`config.mk`:
```
export PLATFORM = ihp-sg13g2
export DESIGN_NAME = piso_shift_reg_flat
export DESIGN_NICKNAME = d
export VERILOG_FILES = /design/src/rtl/piso_shift_reg_if.sv /design/src/rtl/piso_shift_reg.sv /design/src/flat_wrapper.sv
export SDC_FILE = /design/constraint.sdc
export NUM_CORES = 1
export LEC_CHECK = 0
export BUFFER_PORTS_ARGS = -buffer_cell sg13g2_buf_4
export CAP_MARGIN = 30
export CELL_PAD_IN_SITES_DETAIL_PLACEMENT = 1
export CELL_PAD_IN_SITES_GLOBAL_PLACEMENT = 2
export CORE_AREA = 20 20 83 86
export CTS_CLUSTER_DIAMETER = 60
export DETAILED_ROUTE_END_ITERATION = 8
export DIE_AREA = 0 0 103 106
export PLACE_DENSITY_LB_ADDON = 0.1
export RECOVER_POWER = 100
export SYNTH_ARGS = -nofsm -noshare
export SYNTH_HDL_FRONTEND = slang
export SYNTH_SLANG_ARGS = --single-unit
```
`constraint.sdc`:
```
create_clock -name Clk -period 0.8 [get_ports Clk]
set_clock_uncertainty 0.15 [all_clocks]
set_input_delay 0.16 -clock Clk [delete_from_list [all_inputs] [get_ports Clk]]
set_output_delay 0.16 -clock Clk [all_outputs]
set_load 0.01 [all_outputs]
```
`src/rtl/piso_shift_reg_if.sv`:
```
// Load/serial bundle of the parallel-in, serial-out shift register.
//
// Handshake rules:
// - A word moves on a rising edge where Load_Valid and Load_Ready are both 1.
//   Upstream holds D and Load_Valid steady until that edge.
// - A serial bit is consumed on a rising edge where Serial_Valid and
//   Shift_En are both 1. Otherwise Serial_Out, Done and Bit_Cnt hold.
// - Load_Ready may depend on Shift_En in the same cycle. This covers the last
//   bit of a word, where the next word can only enter as the last bit leaves.
//   No other output depends combinationally on an input.
interface piso_shift_reg_if #(
    parameter int WIDTH = 4
);
    localparam int CW = $clog2(WIDTH);

    logic [WIDTH-1:0] D;
    logic             Load_Valid;
    logic             Load_Ready;
    logic             Shift_En;
    logic             Serial_Out;
    logic             Serial_Valid;
    logic             Done;
    logic [CW-1:0]    Bit_Cnt;
    logic             State_Dbg;     // 0 = IDLE, 1 = SHIFT

    modport master (
        output D, Load_Valid, Shift_En,
        input  Load_Ready, Serial_Out, Serial_Valid, Done, Bit_Cnt, State_Dbg
    );

    modport slave (
        input  D, Load_Valid, Shift_En,
        output Load_Ready, Serial_Out, Serial_Valid, Done, Bit_Cnt, State_Dbg
    );
endinterface

```
`src/rtl/piso_shift_reg.sv`:
```
// Parallel-in, serial-out shift register with a valid/ready load side.
// It emits one bit per enabled cycle. A word can replace the last bit of the
// previous word on the same edge, so back-to-back words leave no gap.
module piso_shift_reg #(
    parameter int WIDTH     = 4,
    parameter bit LSB_FIRST = 1'b1
) (
    input  logic              Clk,
    input  logic              Rst,
    piso_shift_reg_if.slave   bus
);
    localparam int CW      = $clog2(WIDTH);
    localparam int OUT_IDX = LSB_FIRST ? 0 : WIDTH - 1;
    localparam logic [CW-1:0] LAST_CNT = CW'(WIDTH - 1);

    typedef enum logic {
        IDLE  = 1'b0,
        SHIFT = 1'b1
    } state_e;

    state_e           state_q, state_d;
    logic [WIDTH-1:0] sreg_q,  sreg_d;
    logic [CW-1:0]    cnt_q,   cnt_d;

    logic is_last;
    logic load_ready;

    // The bit now on Serial_Out is the final bit of the current word.
    assign is_last = (state_q == SHIFT) && (cnt_q == LAST_CNT);

    // In IDLE a word is always welcome. During the last bit a word is welcome
    // only if that bit leaves on the same edge.
    always_comb begin
        load_ready = 1'b0;
        if (state_q == IDLE) begin
            load_ready = 1'b1;
        end else if (is_last) begin
            load_ready = bus.Shift_En;
        end
    end

    // Next-state logic: load, shift toward the output end, stall, or retire.
    always_comb begin
        state_d = state_q;
        sreg_d  = sreg_q;
        cnt_d   = cnt_q;
        case (state_q)
            IDLE: begin
                if (bus.Load_Valid) begin
                    state_d = SHIFT;
                    sreg_d  = bus.D;
                    cnt_d   = '0;
                end
            end
            SHIFT: begin
                if (bus.Shift_En) begin
                    if (is_last) begin
                        cnt_d = '0;
                        if (bus.Load_Valid) begin
                            sreg_d = bus.D;
                        end else begin
                            state_d = IDLE;
                            sreg_d  = '0;
                        end
                    end else begin
                        // Zero-fill behind the bit that just left.
                        sreg_d = LSB_FIRST ? (sreg_q >> 1) : (sreg_q << 1);
                        cnt_d  = cnt_q + CW'(1);
                    end
                end
            end
            default: begin
                state_d = IDLE;
                sreg_d  = '0;
                cnt_d   = '0;
            end
        endcase
    end

    // State, data and bit-counter registers. Reset discards any word in flight.
    always_ff @(posedge Clk or posedge Rst) begin
        if (Rst) begin
            state_q <= IDLE;
            sreg_q  <= '0;
            cnt_q   <= '0;
        end else begin
            state_q <= state_d;
            sreg_q  <= sreg_d;
            cnt_q   <= cnt_d;
        end
    end

    assign bus.Load_Ready   = load_ready;
    assign bus.Serial_Valid = (state_q == SHIFT);
    assign bus.Serial_Out   = (state_q == SHIFT) & sreg_q[OUT_IDX];
    assign bus.Done         = is_last;
    assign bus.Bit_Cnt      = cnt_q;
    assign bus.State_Dbg    = (state_q == SHIFT);

endmodule

```
`src/flat_wrapper.sv`:
```
// flat-port wrapper written by rule: the top's interface ports become plain ports
module piso_shift_reg_flat 
#(
    parameter int WIDTH     = 4,
    parameter bit LSB_FIRST = 1'b1
)
  (Clk, Rst, bus_D, bus_Load_Valid, bus_Shift_En, bus_Load_Ready, bus_Serial_Out, bus_Serial_Valid, bus_Done, bus_Bit_Cnt, bus_State_Dbg);
  piso_shift_reg_if #(.WIDTH(WIDTH)) bus_i ();
  input  logic Clk;
  input  logic Rst;
  input wire logic [$bits(bus_i.D)-1:0] bus_D;
  input wire logic [$bits(bus_i.Load_Valid)-1:0] bus_Load_Valid;
  input wire logic [$bits(bus_i.Shift_En)-1:0] bus_Shift_En;
  output wire logic [$bits(bus_i.Load_Ready)-1:0] bus_Load_Ready;
  output wire logic [$bits(bus_i.Serial_Out)-1:0] bus_Serial_Out;
  output wire logic [$bits(bus_i.Serial_Valid)-1:0] bus_Serial_Valid;
  output wire logic [$bits(bus_i.Done)-1:0] bus_Done;
  output wire logic [$bits(bus_i.Bit_Cnt)-1:0] bus_Bit_Cnt;
  output wire logic [$bits(bus_i.State_Dbg)-1:0] bus_State_Dbg;
  assign bus_i.D = bus_D;
  assign bus_i.Load_Valid = bus_Load_Valid;
  assign bus_i.Shift_En = bus_Shift_En;
  assign bus_Load_Ready = bus_i.Load_Ready;
  assign bus_Serial_Out = bus_i.Serial_Out;
  assign bus_Serial_Valid = bus_i.Serial_Valid;
  assign bus_Done = bus_i.Done;
  assign bus_Bit_Cnt = bus_i.Bit_Cnt;
  assign bus_State_Dbg = bus_i.State_Dbg;
  piso_shift_reg #(.WIDTH(WIDTH), .LSB_FIRST(LSB_FIRST)) u_core (.Clk(Clk), .Rst(Rst), .bus(bus_i));
endmodule
```
`ihp-sg13g2_excerpts/config.mk`:
```
# Excerpt of ihp-sg13g2/config.mk
# A value set with ?= is a default, which the design's own settings replace.
export DONT_USE_CELLS += \
sg13g2_lgcp_1 \
sg13g2_sighold \
sg13g2_slgcp_1 \
sg13g2_dfrbp_2
export IO_PLACER_V ?= Metal2
export IO_PLACER_H ?= Metal3
export MIN_ROUTING_LAYER    ?= Metal2
export MAX_ROUTING_LAYER    ?= Metal5
```
`ihp-sg13g2_excerpts/tech.lef`:
```
# Excerpt of ihp-sg13g2/lef/sg13g2_tech.lef
LAYER Metal1
  TYPE ROUTING ;
  DIRECTION HORIZONTAL ;
  PITCH 0.42 ;
  WIDTH 0.16 ;
END Metal1
LAYER Metal2
  TYPE ROUTING ;
  DIRECTION VERTICAL ;
  PITCH 0.48 ;
  WIDTH 0.20 ;
END Metal2
LAYER Metal3
  TYPE ROUTING ;
  DIRECTION HORIZONTAL ;
  PITCH 0.42 ;
  WIDTH 0.20 ;
END Metal3
LAYER Metal4
  TYPE ROUTING ;
  DIRECTION VERTICAL ;
  PITCH 0.48 ;
  WIDTH 0.20 ;
END Metal4
LAYER Metal5
  TYPE ROUTING ;
  DIRECTION HORIZONTAL ;
  PITCH 0.42 ;
  WIDTH 0.20 ;
END Metal5
# Excerpt of ihp-sg13g2/lef/sg13g2_stdcell.lef
SITE CoreSite
  CLASS CORE ;
  SIZE 0.48 BY 3.78 ;
END CoreSite
```
`ihp-sg13g2_excerpts/setRC.tcl`:
```
# Excerpt of ihp-sg13g2/setRC.tcl
# kohm/um and pF/um, for estimates until the routed wires are extracted.
set_layer_rc -layer Metal2 -resistance 2.53519E-03 -capacitance 1.69121E-04
set_layer_rc -layer Metal3 -resistance 1.54329E-03 -capacitance 1.82832E-04
set_layer_rc -layer Metal4 -resistance 6.31424E-04 -capacitance 1.66454E-04
set_layer_rc -layer Metal5 -resistance 6.84051E-04 -capacitance 8.57431E-05
set_wire_rc -signal -resistance 2.07259E-03 -capacitance 1.73072E-04
set_wire_rc -clock -resistance 2.48603E-03 -capacitance 1.44812E-04
```
`ihp-sg13g2_excerpts/cells.lib`:
```
/* Excerpt of the cell library that the flow read, with its values unchanged. It holds, for a
   selection of cell families, the type with the most total area after synthesis of the first run.
   It also covers part of the worst setup path after synthesis of the first run. Some of that path's
   arcs have their delay table, with only the index points near the path's slews and loads. Further
   tables are examples, with their first few index points only. Everything else is left out. */
/* ihp-sg13g2/lib/sg13g2_stdcell_typ_1p20V_25C.lib */
library (sg13g2_stdcell_typ_1p20V_25C) {
  delay_model : table_lookup;
  capacitive_load_unit (1,pf);
  leakage_power_unit : "1pW";
  time_unit : "1ns";
  voltage_unit : "1V";
  nom_temperature : 25;
  nom_voltage : 1.2;
  operating_conditions (sg13g2_stdcell_typ_1p20V_25C) {
    process : 1;
    temperature : 25;
    voltage : 1.2;
  }
  lu_table_template (TIMING_DELAY_7x7ds1) {
    variable_1 : input_net_transition;
    variable_2 : total_output_net_capacitance;
  }
  power_lut_template (passive_POWER_7x1ds1) {
    variable_1 : input_transition_time;
  }
  cell (sg13g2_a221oi_1) {
    area : 14.5152;
    cell_leakage_power : 157.856;
    pin (Y) {
      direction : "output";
      function : "!((A1*A2)+(B1*B2)+C1)";
    }
    pin (A1) {
      direction : "input";
      capacitance : 0.00296655;
    }
    pin (A2) {
      direction : "input";
      capacitance : 0.00300247;
    }
    pin (B1) {
      direction : "input";
      capacitance : 0.00292453;
    }
    pin (B2) {
      direction : "input";
      capacitance : 0.00302059;
    }
    pin (C1) {
      direction : "input";
      capacitance : 0.0028559;
    }
  }
  cell (sg13g2_and4_1) {
    area : 14.5152;
    cell_leakage_power : 151.909;
    pin (X) {
      direction : "output";
      function : "(A*B*C*D)";
    }
    pin (A) {
      direction : "input";
      capacitance : 0.00236977;
    }
    pin (B) {
      direction : "input";
      capacitance : 0.00249579;
    }
    pin (C) {
      direction : "input";
      capacitance : 0.00249119;
    }
    pin (D) {
      direction : "input";
      capacitance : 0.00249915;
    }
  }
  cell (sg13g2_dfrbpq_1) {
    area : 48.9888;
    cell_leakage_power : 510.516;
    pin (Q) {
      direction : "output";
      function : "IQ";
      timing () {
        related_pin : "CLK";
        timing_sense : non_unate;
        timing_type : rising_edge;
        cell_rise (TIMING_DELAY_7x7ds1) {
          index_1 ("0.0186, 0.0966, 0.174");
          index_2 ("0.0234, 0.039");
          values ( \
            "0.221556, 0.264872", \
            "0.259702, 0.303134", \
            "0.28525, 0.328671" \
          );
        }
      }
    }
    pin (CLK) {
      direction : "input";
      capacitance : 0.00276968;
      internal_power () {
        rise_power (passive_POWER_7x1ds1) {
          index_1 ("0.0186, 0.0966");
          values ( \
            "0.0110468, 0.0106605" \
          );
        }
      }
    }
    pin (D) {
      direction : "input";
      capacitance : 0.00141962;
    }
    pin (RESET_B) {
      direction : "input";
      capacitance : 0.00508666;
    }
    ff (IQ,IQN) {
      clear : "RESET_B'";
      clocked_on : "CLK";
      next_state : "D";
    }
  }
  cell (sg13g2_nand2_2) {
    area : 10.8864;
    pin (Y) {
      direction : "output";
      function : "!(A*B)";
      timing () {
        related_pin : "B";
        timing_sense : negative_unate;
        timing_type : combinational;
        cell_fall (TIMING_DELAY_7x7ds1) {
          index_1 ("0.0186, 0.0966, 0.174");
          index_2 ("0.001, 0.0468");
          values ( \
            "0.0335398, 0.133185", \
            "0.0573555, 0.170153", \
            "0.0707263, 0.201703" \
          );
        }
      }
    }
    pin (A) {
      direction : "input";
      capacitance : 0.00559162;
    }
    pin (B) {
      direction : "input";
      capacitance : 0.00571313;
    }
  }
  cell (sg13g2_nand2b_1) {
    area : 9.072;
    pin (Y) {
      direction : "output";
      function : "!(!A_N*B)";
      timing () {
        related_pin : "B";
        timing_sense : negative_unate;
        timing_type : combinational;
        cell_fall (TIMING_DELAY_7x7ds1) {
          index_1 ("0.0186, 0.0966, 0.174");
          index_2 ("0.001, 0.0234, 0.039");
          values ( \
            "0.0378554, 0.132506, 0.196462", \
            "0.0611691, 0.167966, 0.232847", \
            "0.0754259, 0.198831, 0.266945" \
          );
        }
      }
    }
    pin (A_N) {
      direction : "input";
      capacitance : 0.00224218;
    }
    pin (B) {
      direction : "input";
      capacitance : 0.00302537;
    }
  }
  cell (sg13g2_o21ai_1) {
    area : 9.072;
    pin (Y) {
      direction : "output";
      function : "!((A1+A2)*B1)";
      timing () {
        related_pin : "A2";
        timing_sense : negative_unate;
        timing_type : combinational;
        cell_rise (TIMING_DELAY_7x7ds1) {
          index_1 ("0.0186, 0.0966");
          index_2 ("0.001, 0.0234");
          values ( \
            "0.0584838, 0.216364", \
            "0.0878974, 0.251992" \
          );
        }
      }
    }
    pin (A1) {
      direction : "input";
      capacitance : 0.00337155;
    }
    pin (A2) {
      direction : "input";
      capacitance : 0.0033406;
    }
    pin (B1) {
      direction : "input";
      capacitance : 0.00320963;
    }
  }
}
```
# Use of the excerpt's cells after synthesis of the first run
# synth_cells_by_type
lib_cell,n,area_um2
dfrbpq_1,7,342.9
a221oi_1,3,43.5
and4_1,3,43.5
nand2b_1,2,18.1
o21ai_1,2,18.1
nand2_2,1,10.9
other types (11),27,257.6
total,45,734.8

# Worst setup path after synthesis of the first run, arc by arc
# OpenSTA, ideal clock, no wires.
# synth_path_start
path_type,flip-flop to flip-flop
launch_clock_arrival_ns,0.0000
# synth_path_arcs
lib_cell,pins,edges,input_transition_ns,load_cap_pF,arc_delay_ns
dfrbpq_1,CLK -> Q,rise -> rise,0.0000,0.0387,0.2550
nand2_2,B -> Y,rise -> fall,0.1645,0.0148,0.1079
o21ai_1,A2 -> Y,fall -> rise,0.0744,0.0131,0.1675
nand2b_1,B -> Y,rise -> fall,0.1677,0.0014,0.0766
# synth_capture
t_arrival_ns,0.6070
t_required_ns,0.5248
path_slack_ns,-0.0821

==> results of run 1 <==
## cell type report
| class | count | area [um^2] | share of cell area, % |
|---|---|---|---|
| multi-input combinational | 31 | 343 | 26.7 |
| timing repair buffer | 39 | 533 | 41.5 |
| clock buffer | 3 | 27.2 | 2.12 |
| sequential | 7 | 348 | 27.1 |
| clock inverter | 1 | 5.44 | 0.423 |
| inverter | 5 | 29.0 | 2.26 |
## final timing paths
path,start,to,depth (start not counted)
worst max-delay path,u_core.bus.Bit_Cnt[0],u_core.sreg_q[2],6
worst min-delay path,bus_D[1],u_core.sreg_q[1],3
worst max register to register,u_core.bus.Bit_Cnt[0],u_core.sreg_q[2],6
worst min register to register,u_core.sreg_q[1],u_core.sreg_q[1],2
max in group asynchronous,Rst,u_core.bus.Bit_Cnt[0],3
min in group asynchronous,Rst,u_core.bus.Serial_Valid,3
## metrics by stage
step | cells | util (%)
after floorplan | 45 | -
after global placement | 71 | 27.5
after detailed placement | 71 | 27.5
after CTS | 82 | 32.1
after global routing | 86 | 34.1
final | 86 | 34.1
## logic make-up after synthesis
family                    after synthesis  synth area share (%)
and+or+nand+nor                        18                  23.5
AOI/OAI and AO/OA                      10                  14.8
DFF                                     7                  46.7
buffers and inverters                   7                  7.90
muxes                                   2                  5.19
xor gates and xnor gates                1                  1.98
## synthesized netlist by cell type
master / count
dfrbpq_1: 7
nor2_1: 5
mux2_1: 1
nand2b_1: 2
buf_1: 1
a221oi_1: 3
mux2_2: 1
and4_1: 3
a22oi_1: 1
xor2_1: 1
buf_8: 1
nand3_1: 3
inv_1: 5
and2_1: 4
o21ai_1: 2
a21oi_1: 4
nand2_2: 1
## state kept, by name (all words and copies together), names as in the netlist
register                 cells
u_core.bus.Bit_Cnt           2
u_core.bus.Serial_Valid      1
u_core.sreg_q                4
## worst max-delay path, delay by kind of cell, from the launching register on
family,cells,cell delay [ns]
AOI/OAI and AO/OA,2,0.14
buffers and inverters,3,0.24
DFF,1,0.20
and+or+nand+nor,1,0.16
## per-layer routing
| metal | GRT usage, % | up-vias | part of all wire, % |
|---|---|---|---|
| Metal3 | 5.20 | 0 | 51 |
| Metal1 | - | 247 | - |
| Metal2 | 5.89 | 206 | 49 |
| Metal4 | 0 | 0 | 0 |
| Metal5 | 0 | - | 0 |
## power by group through the flow
stage	clock network (uW)	logic [uW]	registers (uW)
finish	170	992	721
global route	199	1090	733
CTS	174	821	722
detailed placement	0	623	747
global placement	0	625	743
floorplan	0	273	766
## repair_timing
item	4_1_cts	5_1_grt
endpoints found under the hold margin	0	0
pin swaps	1	5
setup buffers	7	4
setup endpoints to repair	13	13
gates resized for setup	13	7
==> impl_metrics.env, run 1 <==
export IMPL_drv_slew=0
export IMPL_synthDistinctLibCells=17
export IMPL_layout_setup_ws_ns=-0.203
export IMPL_p_switching_uw=499
export IMPL_ant_nets=0
export IMPL_htreeDepth=1
export IMPL_critPathRequiredTime_ns=0.69
export IMPL_drcViolationCount=0
export IMPL_cts_tree="built"
export IMPL_grt_pass1_vias=520
export IMPL_dr_wl_metal3_um=1010
export IMPL_wl_um=1960
export IMPL_via_per_inst=5.27
export IMPL_die_area_um2=10900
export IMPL_core_um2=3770
export IMPL_setup_viol=14
export IMPL_slew_headroom_pct=91.7
export IMPL_reg2reg_slack_ns=-0.20
export IMPL_cp_end_kind="flip-flop"
export IMPL_syn_area_per_cell_um2=16.3
export IMPL_num_rows=16
export IMPL_fin_crit_ns=1.00
export IMPL_irDropWorstVdd_v=0.00409
export IMPL_start_util_pct=19.5
export IMPL_pin_count=15
export IMPL_holdWs_ns=0.104
export IMPL_hold_viol=0
export IMPL_power_share_sequential_pct=38.3
export IMPL_grt_ovfl_total=0
export IMPL_worst_path_largest_cell_delay_ns=0.20
export IMPL_ys_seq_area_share_pct=46.7
export IMPL_wl_metal2_um=956
export IMPL_synth_largest_area_cell="dfrbpq_1"
export IMPL_finalCritPeriodShare_pct=125
export IMPL_antennaDiodeCount=0
export IMPL_holdCritPathClass="primary input to flip-flop"
export IMPL_die_w_um=103
export IMPL_dpl_hpwl_um=1500
export IMPL_clockBufferDepth=2
export IMPL_crit_chain="buf_1 > buf_8 > buf_2 > and4_1 > a221oi_1 > a21oi_1"
export IMPL_yosys_area_top_type_share_pct=46.7
export IMPL_switching_share_pct=26.5
export IMPL_die_h_um=106
export IMPL_antenna_found_initial=0
export IMPL_cts_hold_buf=0
export IMPL_routed_wl_metal4_um=0
export IMPL_outcome="finished with violations"
export IMPL_fmax_ghz=0.997
export IMPL_worst_setup_path_start_kind="flip-flop"
export IMPL_clk_latency_ns=0.15
export IMPL_syn_to_final_growth_pct=75.1
export IMPL_combPwrFrac_pct=52.7
export IMPL_gp_congestion=0.504
export IMPL_clkSinkCount=7
export IMPL_crit_slowest_cell="dfrbpq_2"
export IMPL_drt_iter0_drc=14
export IMPL_post_place_ws_ns=-0.0888
export IMPL_nets=95
export IMPL_synth_net_count=53
export IMPL_p_int_uw=1390
export IMPL_synthesis_area_um2=735
export IMPL_drv_fanout=0
export IMPL_final_common_cell="buf_1"
export IMPL_placed_area_um2=1040
export IMPL_clk_pin_slew_worst_paths_ns=0.05
export IMPL_layout_common_cells="buf_1, buf_4, buf_8, buf_2, inv_1"
export IMPL_synth_warning_count=1
export IMPL_drive_above_1_share_pct=40.7
export IMPL_rsz0062_at_grt="yes"
export IMPL_root_buffer="buf_2"
export IMPL_power_density_nw_per_um2=1460
export IMPL_critPathKind="flip-flop to flip-flop"
export IMPL_nFillCells=290
export IMPL_syn_inst=45
export IMPL_yosys_top_cells_area="dfrbpq_1, a221oi_1, and4_1, a21oi_1, and2_1"
export IMPL_p_clk_share_pct=9.0
export IMPL_tapCellCount=0
export IMPL_yosys_register_bits=7
export IMPL_maxCapViolCount=0
export IMPL_tns_ns=-2.00
export IMPL_grt_pass1_wl_um=3140
export IMPL_gr_usage_all_layers_pct=2.76
export IMPL_power_leakage_uw=0.155
export IMPL_violations="setup timing"
export IMPL_cts_buffers=3
export IMPL_num_vias=453
export IMPL_worstMarginPinSlew_ns=0.207
export IMPL_port_buffers=14
export IMPL_path_max_fanout=3
export IMPL_grt_max_degree=8
export IMPL_routedWlPerCell_um=22.8
export IMPL_finalPower_uw=1880
export IMPL_drtPass1Iterations=4
export IMPL_crit_arrival_ns=0.89
export IMPL_fin_area_um2=1290
(Power assumes the default switching activity.)
==> inputs of run 2 (changes only) <==
- clock period: 0.8 -> 1 ns (I/O delays scaled with it)
==> run 2 against run 1 <==
The flow still finishes with violations (setup timing). Critical path type is now flip-flop to primary output. Via count is 12% lower. Critical endpoint is now bus_Load_Ready. Final cell count fell by 12%. Sequential share of layout area up 5.5 points. Highest routed layer is now Metal4. Non-clock buffer count decreased by 10. Wire length shrank 7.9%. Hold slack got worse by 0.021 ns.
==> impl_metrics.env, run 2 (synthesized netlist as in run 1, its figures left out) <==
export IMPL_outcome="finished with violations"
export IMPL_violations="setup timing"
export IMPL_register_area_um2=348
export IMPL_tapCellCount=0
export IMPL_grt_max_degree=9
export IMPL_final_cells=76
export IMPL_syn_to_final_growth_pct=45.4
export IMPL_routedWlPerCell_um=23.8
export IMPL_nFillCells=291
export IMPL_setup_viol=1
export IMPL_layout_common_cells="buf_4, buf_1, inv_1, buf_2"
export IMPL_die_h_um=106
export IMPL_critPathRequiredTime_ns=0.65
export IMPL_gp_congestion=0.502
export IMPL_cts_hold_buf=0
export IMPL_worst_setup_path_start_kind="flip-flop"
export IMPL_slew_headroom_pct=92.2
export IMPL_dpl_hpwl_um=1350
export IMPL_gr_usage_all_layers_pct=2.49
export IMPL_drv_fanout=0
export IMPL_holdWs_ns=0.0834
export IMPL_clk_pin_slew_worst_paths_ns=0.05
export IMPL_rsz0062_at_grt="yes"
export IMPL_hold_viol=0
export IMPL_power_share_sequential_pct=46.3
export IMPL_pin_count=15
export IMPL_via_per_inst=5.22
export IMPL_finalPower_uw=1240
export IMPL_layout_setup_ws_ns=-0.00215
export IMPL_finalCritPeriodShare_pct=100
export IMPL_die_w_um=103
export IMPL_critical_path_top_delay_family="flip-flops"
export IMPL_port_buffers=14
export IMPL_antennaDiodeCount=0
export IMPL_drt_iter0_drc=26
export IMPL_antenna_found_initial=0
export IMPL_p_int_uw=893
export IMPL_crit_arrival_ns=0.65
export IMPL_nets=85
export IMPL_maxCapViolCount=0
export IMPL_placed_area_um2=938
export IMPL_largest_register="u_core.sreg_q"
export IMPL_fin_crit_ns=1.00
export IMPL_crit_chain="nand2_2 > o21ai_1 > buf_4"
export IMPL_grt_pass1_wl_um=2810
export IMPL_fmax_ghz=0.998
export IMPL_drcViolationCount=0
export IMPL_p_switching_uw=349
export IMPL_combPwrFrac_pct=43.0
export IMPL_path_max_fanout=3
export IMPL_clkSinkCount=7
export IMPL_cts_tree="built"
export IMPL_fin_area_um2=1070
export IMPL_drtPass1Iterations=4
export IMPL_p_clk_share_pct=10.6
export IMPL_largest_register_ff_count=4
export IMPL_ant_nets=0
export IMPL_worst_path_largest_cell_delay_ns=0.20
export IMPL_power_density_nw_per_um2=1160
export IMPL_drv_slew=0
export IMPL_root_buffer="buf_2"
export IMPL_clk_latency_ns=0.15
export IMPL_worstMarginPinSlew_ns=0.196
export IMPL_core_um2=3770
export IMPL_die_area_um2=10900
export IMPL_irDropWorstVdd_v=0.00444
export IMPL_final_common_cell="buf_4"
export IMPL_multi_input_area_um2=337
export IMPL_switching_share_pct=28.1
export IMPL_crit_slowest_cell="dfrbpq_2"
export IMPL_cts_buffers=3
export IMPL_critPathKind="flip-flop to primary output"
export IMPL_start_util_pct=19.5
export IMPL_dp_cells=61
export IMPL_grt_pass1_vias=456
export IMPL_cp_end_kind="primary output"
export IMPL_path_buf_inv=1
export IMPL_holdCritPathClass="primary input to flip-flop"
export IMPL_htreeDepth=1
export IMPL_clockBufferDepth=2
export IMPL_num_rows=16
export IMPL_num_vias=397
export IMPL_drive_above_1_share_pct=32.9
export IMPL_wl_um=1810
export IMPL_grt_ovfl_total=0
export IMPL_power_leakage_uw=0.166
-- run 2: changes by cell type in the layout (fill, tap and decap cells not counted), sizes merged --
cell         previous run  this run
dlygate4sd2             0         1
buf                    41        31
dlygate4sd1             1         0
-- run 2: routing by layer --
metal | part of all wire [%] | routed length, um | track usage (%) | vias up
Metal1 | - | - | - | 224
Metal2 | 51 | 917 | 6.48 | 171
Metal3 | 49 | 882 | 3.88 | 2
Metal4 | 0.55 | 10 | 0 | 0
Metal5 | 0 | 0 | 0 | -
-- run 2: power by group through the flow --
stage / Sequential, uW / Clock [uW] / Combinational [uW]
3_3_place_gp: 586 / 0 / 449
4_1_cts: 574 / 134 / 527
6_report: 575 / 132 / 534
5_1_grt: 585 / 146 / 595
3_5_place_dp: 586 / 0 / 445
2_1_floorplan: 603 / 0 / 217
-- run 2: final cells by class --
| class | count | share of cell area, % |
|---|---|---|
| sequential | 7 | 32.6 |
| timing repair buffer | 29 | 30.2 |
| inverter | 5 | 2.55 |
| clock buffer | 3 | 2.55 |
| clock inverter | 1 | 0.509 |
| multi-input combinational | 31 | 31.6 |
-- run 2: worst paths after layout --
kind	from	end	slack, ns	cells past startpoint
max	u_core.bus.Bit_Cnt[0]	bus_Load_Ready	-0.002	3
min	bus_Load_Valid	u_core.bus.Serial_Valid	0.08	2
max reg2reg	u_core.bus.Bit_Cnt[0]	u_core.sreg_q[1]	0.04	5
min reg2reg	u_core.sreg_q[1]	u_core.sreg_q[1]	0.16	2
max in group asynchronous	Rst	u_core.sreg_q[3]	0.29	2
min in group asynchronous	Rst	u_core.bus.Serial_Valid	0.39	2
-- run 2: repair_timing --
action	CTS	global route
gates resized for setup	6	2
pin swaps	2	4
setup buffers	9	2
setup endpoints to repair	5	7
gates cloned	0	0
-- run 2: per-stage QoR --
| stage | setup slack (ns) | utilization, % | TNS, ns |
|---|---|---|---|
| detailed placement | 0.0560 | 24.9 | 0 |
| floorplan | 0.118 | - | 0 |
| global route | -0.0545 | 28.3 | -0.179 |
| finish | -0.00215 | 28.3 | -0.00215 |
| CTS | -0.0199 | 27.9 | -0.0214 |
| global placement | 0.0560 | 24.9 | 0 |
==> inputs of run 3 (changes only) <==
- GPL_TIMING_DRIVEN: not set -> 0
==> run 3 against run 2 <==
The flow still finishes with violations (setup timing). Sequential power is essentially flat. Power grew 8.0%. Non-clock buffer count shrank 2. Cell area grew 4.8%. Hold slack lost 0.0055 ns. Global-route usage grew 0.31 points. Via count grew 0.76%. Critical path depth grew 1. Flip-flop and latch count is the same. First-iteration DRC count shrank 65%. Utilization grew 1.3 points. Register-to-register slack is essentially flat. Critical endpoint unchanged.
==> impl_metrics.env, run 3 (synthesized netlist as in run 1, its figures left out) <==
export IMPL_outcome="finished with violations"
export IMPL_violations="setup timing"
export IMPL_gr_usage_all_layers_pct=2.80
export IMPL_start_util_pct=19.5
export IMPL_combPwrFrac_pct=47.4
export IMPL_routedWlPerCell_um=26.0
export IMPL_reg2reg_slack_ns=0.05
export IMPL_ant_nets=0
export IMPL_nets=83
export IMPL_antennaDiodeCount=0
export IMPL_rsz0062_at_grt="yes"
export IMPL_holdCritPathClass="primary input to flip-flop"
export IMPL_cts_hold_buf=0
export IMPL_die_area_um2=10900
export IMPL_core_um2=3770
export IMPL_drv_slew=0
export IMPL_r2r_end="u_core.sreg_q[3]"
export IMPL_grt_pass1_vias=475
export IMPL_grt_max_degree=9
export IMPL_switching_share_pct=27.6
export IMPL_critPathRequiredTime_ns=0.65
export IMPL_final_cells=74
export IMPL_num_vias=400
export IMPL_maxCapViolCount=0
export IMPL_path_max_fanout=8
export IMPL_layout_setup_ws_ns=-0.0459
export IMPL_critPathKind="flip-flop to primary output"
export IMPL_clkSinkCount=7
export IMPL_crit_chain="buf_8 > buf_8 > o21ai_1 > buf_4"
export IMPL_wl_um=1920
export IMPL_cp_startpoint="u_core.bus.Serial_Valid"
export IMPL_r2r_cells=3
export IMPL_power_density_nw_per_um2=1200
export IMPL_largest_register_ff_count=4
export IMPL_placed_area_um2=953
export IMPL_fmax_ghz=0.956
export IMPL_grt_pass1_wl_um=3140
export IMPL_layout_common_cells="buf_4, buf_1, buf_8, inv_1, buf_2"
export IMPL_power_share_sequential_pct=42.8
export IMPL_p_clk_share_pct=9.8
export IMPL_crit_slowest_cell="dfrbpq_2"
export IMPL_dp_cells=61
export IMPL_rr_startpoint="u_core.bus.Serial_Valid"
export IMPL_drive_above_1_share_pct=37.8
export IMPL_worstMarginPinSlew_ns=0.198
export IMPL_port_buffers=14
export IMPL_fin_crit_ns=1.05
export IMPL_drcViolationCount=0
export IMPL_slew_headroom_pct=92.1
export IMPL_timing_critical_path_mode_cell="buf_8"
export IMPL_worst_path_largest_cell_delay_ns=0.20
export IMPL_clk_latency_ns=0.15
export IMPL_worst_setup_path_start_kind="flip-flop"
export IMPL_setup_viol=2
export IMPL_p_int_uw=971
export IMPL_num_rows=16
export IMPL_fin_area_um2=1120
export IMPL_drv_fanout=0
export IMPL_hold_depth=2
export IMPL_die_h_um=106
export IMPL_cp_end_kind="primary output"
export IMPL_tns_ns=-0.0734
export IMPL_hold_viol=0
export IMPL_p_switching_uw=369
export IMPL_worstHoldStart="bus_Load_Valid"
export IMPL_fin_util_pct=29.7
export IMPL_via_per_inst=5.41
export IMPL_holdWs_ns=0.0779
export IMPL_gp_congestion=0.492
export IMPL_cts_tree="built"
export IMPL_pin_count=15
export IMPL_dpl_hpwl_um=1340
export IMPL_syn_to_final_growth_pct=52.3
export IMPL_largest_register="u_core.sreg_q"
export IMPL_drtPass1Iterations=4
export IMPL_die_w_um=103
export IMPL_power_leakage_uw=0.166
export IMPL_grt_ovfl_total=0
export IMPL_clk_pin_slew_worst_paths_ns=0.05
export IMPL_crit_arrival_ns=0.70
export IMPL_irDropWorstVdd_v=0.00316
export IMPL_drt_iter0_drc=9
export IMPL_finalCritPeriodShare_pct=105
export IMPL_tapCellCount=0
export IMPL_final_common_cell="buf_4"
export IMPL_clockBufferDepth=2
export IMPL_cts_buffers=3
export IMPL_root_buffer="buf_2"
export IMPL_hold_end="u_core.bus.Serial_Valid"
export IMPL_nFillCells=287
export IMPL_antenna_found_initial=0
export IMPL_htreeDepth=1
## run 3: changes by cell type in the layout (fill, tap and decap cells not counted), sizes merged
cell  change
buf       -2
## run 3: critical path, delay by kind of cell (launching register included)
kind | cells | cell delay, ns
DFF | 1 | 0.20
buffers and inverters | 3 | 0.29
AOI/OAI and AO/OA | 1 | 0.06
## run 3: final cells by class
type / count / area [um^2] / area share, %
plain buffers: 2 / 30.8 / 2.76
clock inverters: 1 / 5.44 / 0.486
multi-input cells: 31 / 337 / 30.1
clock buffers: 3 / 27.2 / 2.43
inverters: 5 / 32.7 / 2.92
flip-flops and latches: 7 / 348 / 31.1
repair buffers: 25 / 337 / 30.1
## run 3: through the flow
step	worst slack, ns	total power, uW
6_report	-0.0459	1340
5_1_grt	-0.111	1440
4_1_cts	-0.111	1290
3_5_place_dp	-0.166	1040
3_3_place_gp	-0.0590	1040
2_1_floorplan	0.118	820
## run 3: repair_timing
action / 4_1_cts / 5_1_grt
gates resized for setup: 11 / 9
pin swaps: 3 / 6
gates cloned: 0 / 0
setup buffers: 12 / 6
endpoints found under the setup margin: 9 / 11
hold endpoints to repair: 0 / 0
## run 3: power groups by stage
stage	Sequential (uW)	Clock [uW]	Combinational [uW]
after floorplan	603	0	217
after global placement	617	0	418
after detailed placement	588	0	456
after CTS	591	130	570
after global routing	581	150	709
final	574	131	635
## run 3: worst max path at each step
stage                              endpoint  slack, ns
floorplan           u_core.bus.Serial_Valid       0.12
global placement             bus_Load_Ready      -0.06
detailed placement                 bus_Done      -0.17
CTS                          bus_Load_Ready      -0.11
global route                 bus_Load_Ready      -0.11
finish                       bus_Load_Ready      -0.05
## run 3: layer usage
layer,vias up,track usage [%],routed length (um)
Metal5,-,0,0
Metal4,0,0,0
Metal3,0,4.21,895
Metal2,177,7.49,1030
Metal1,223,-,-
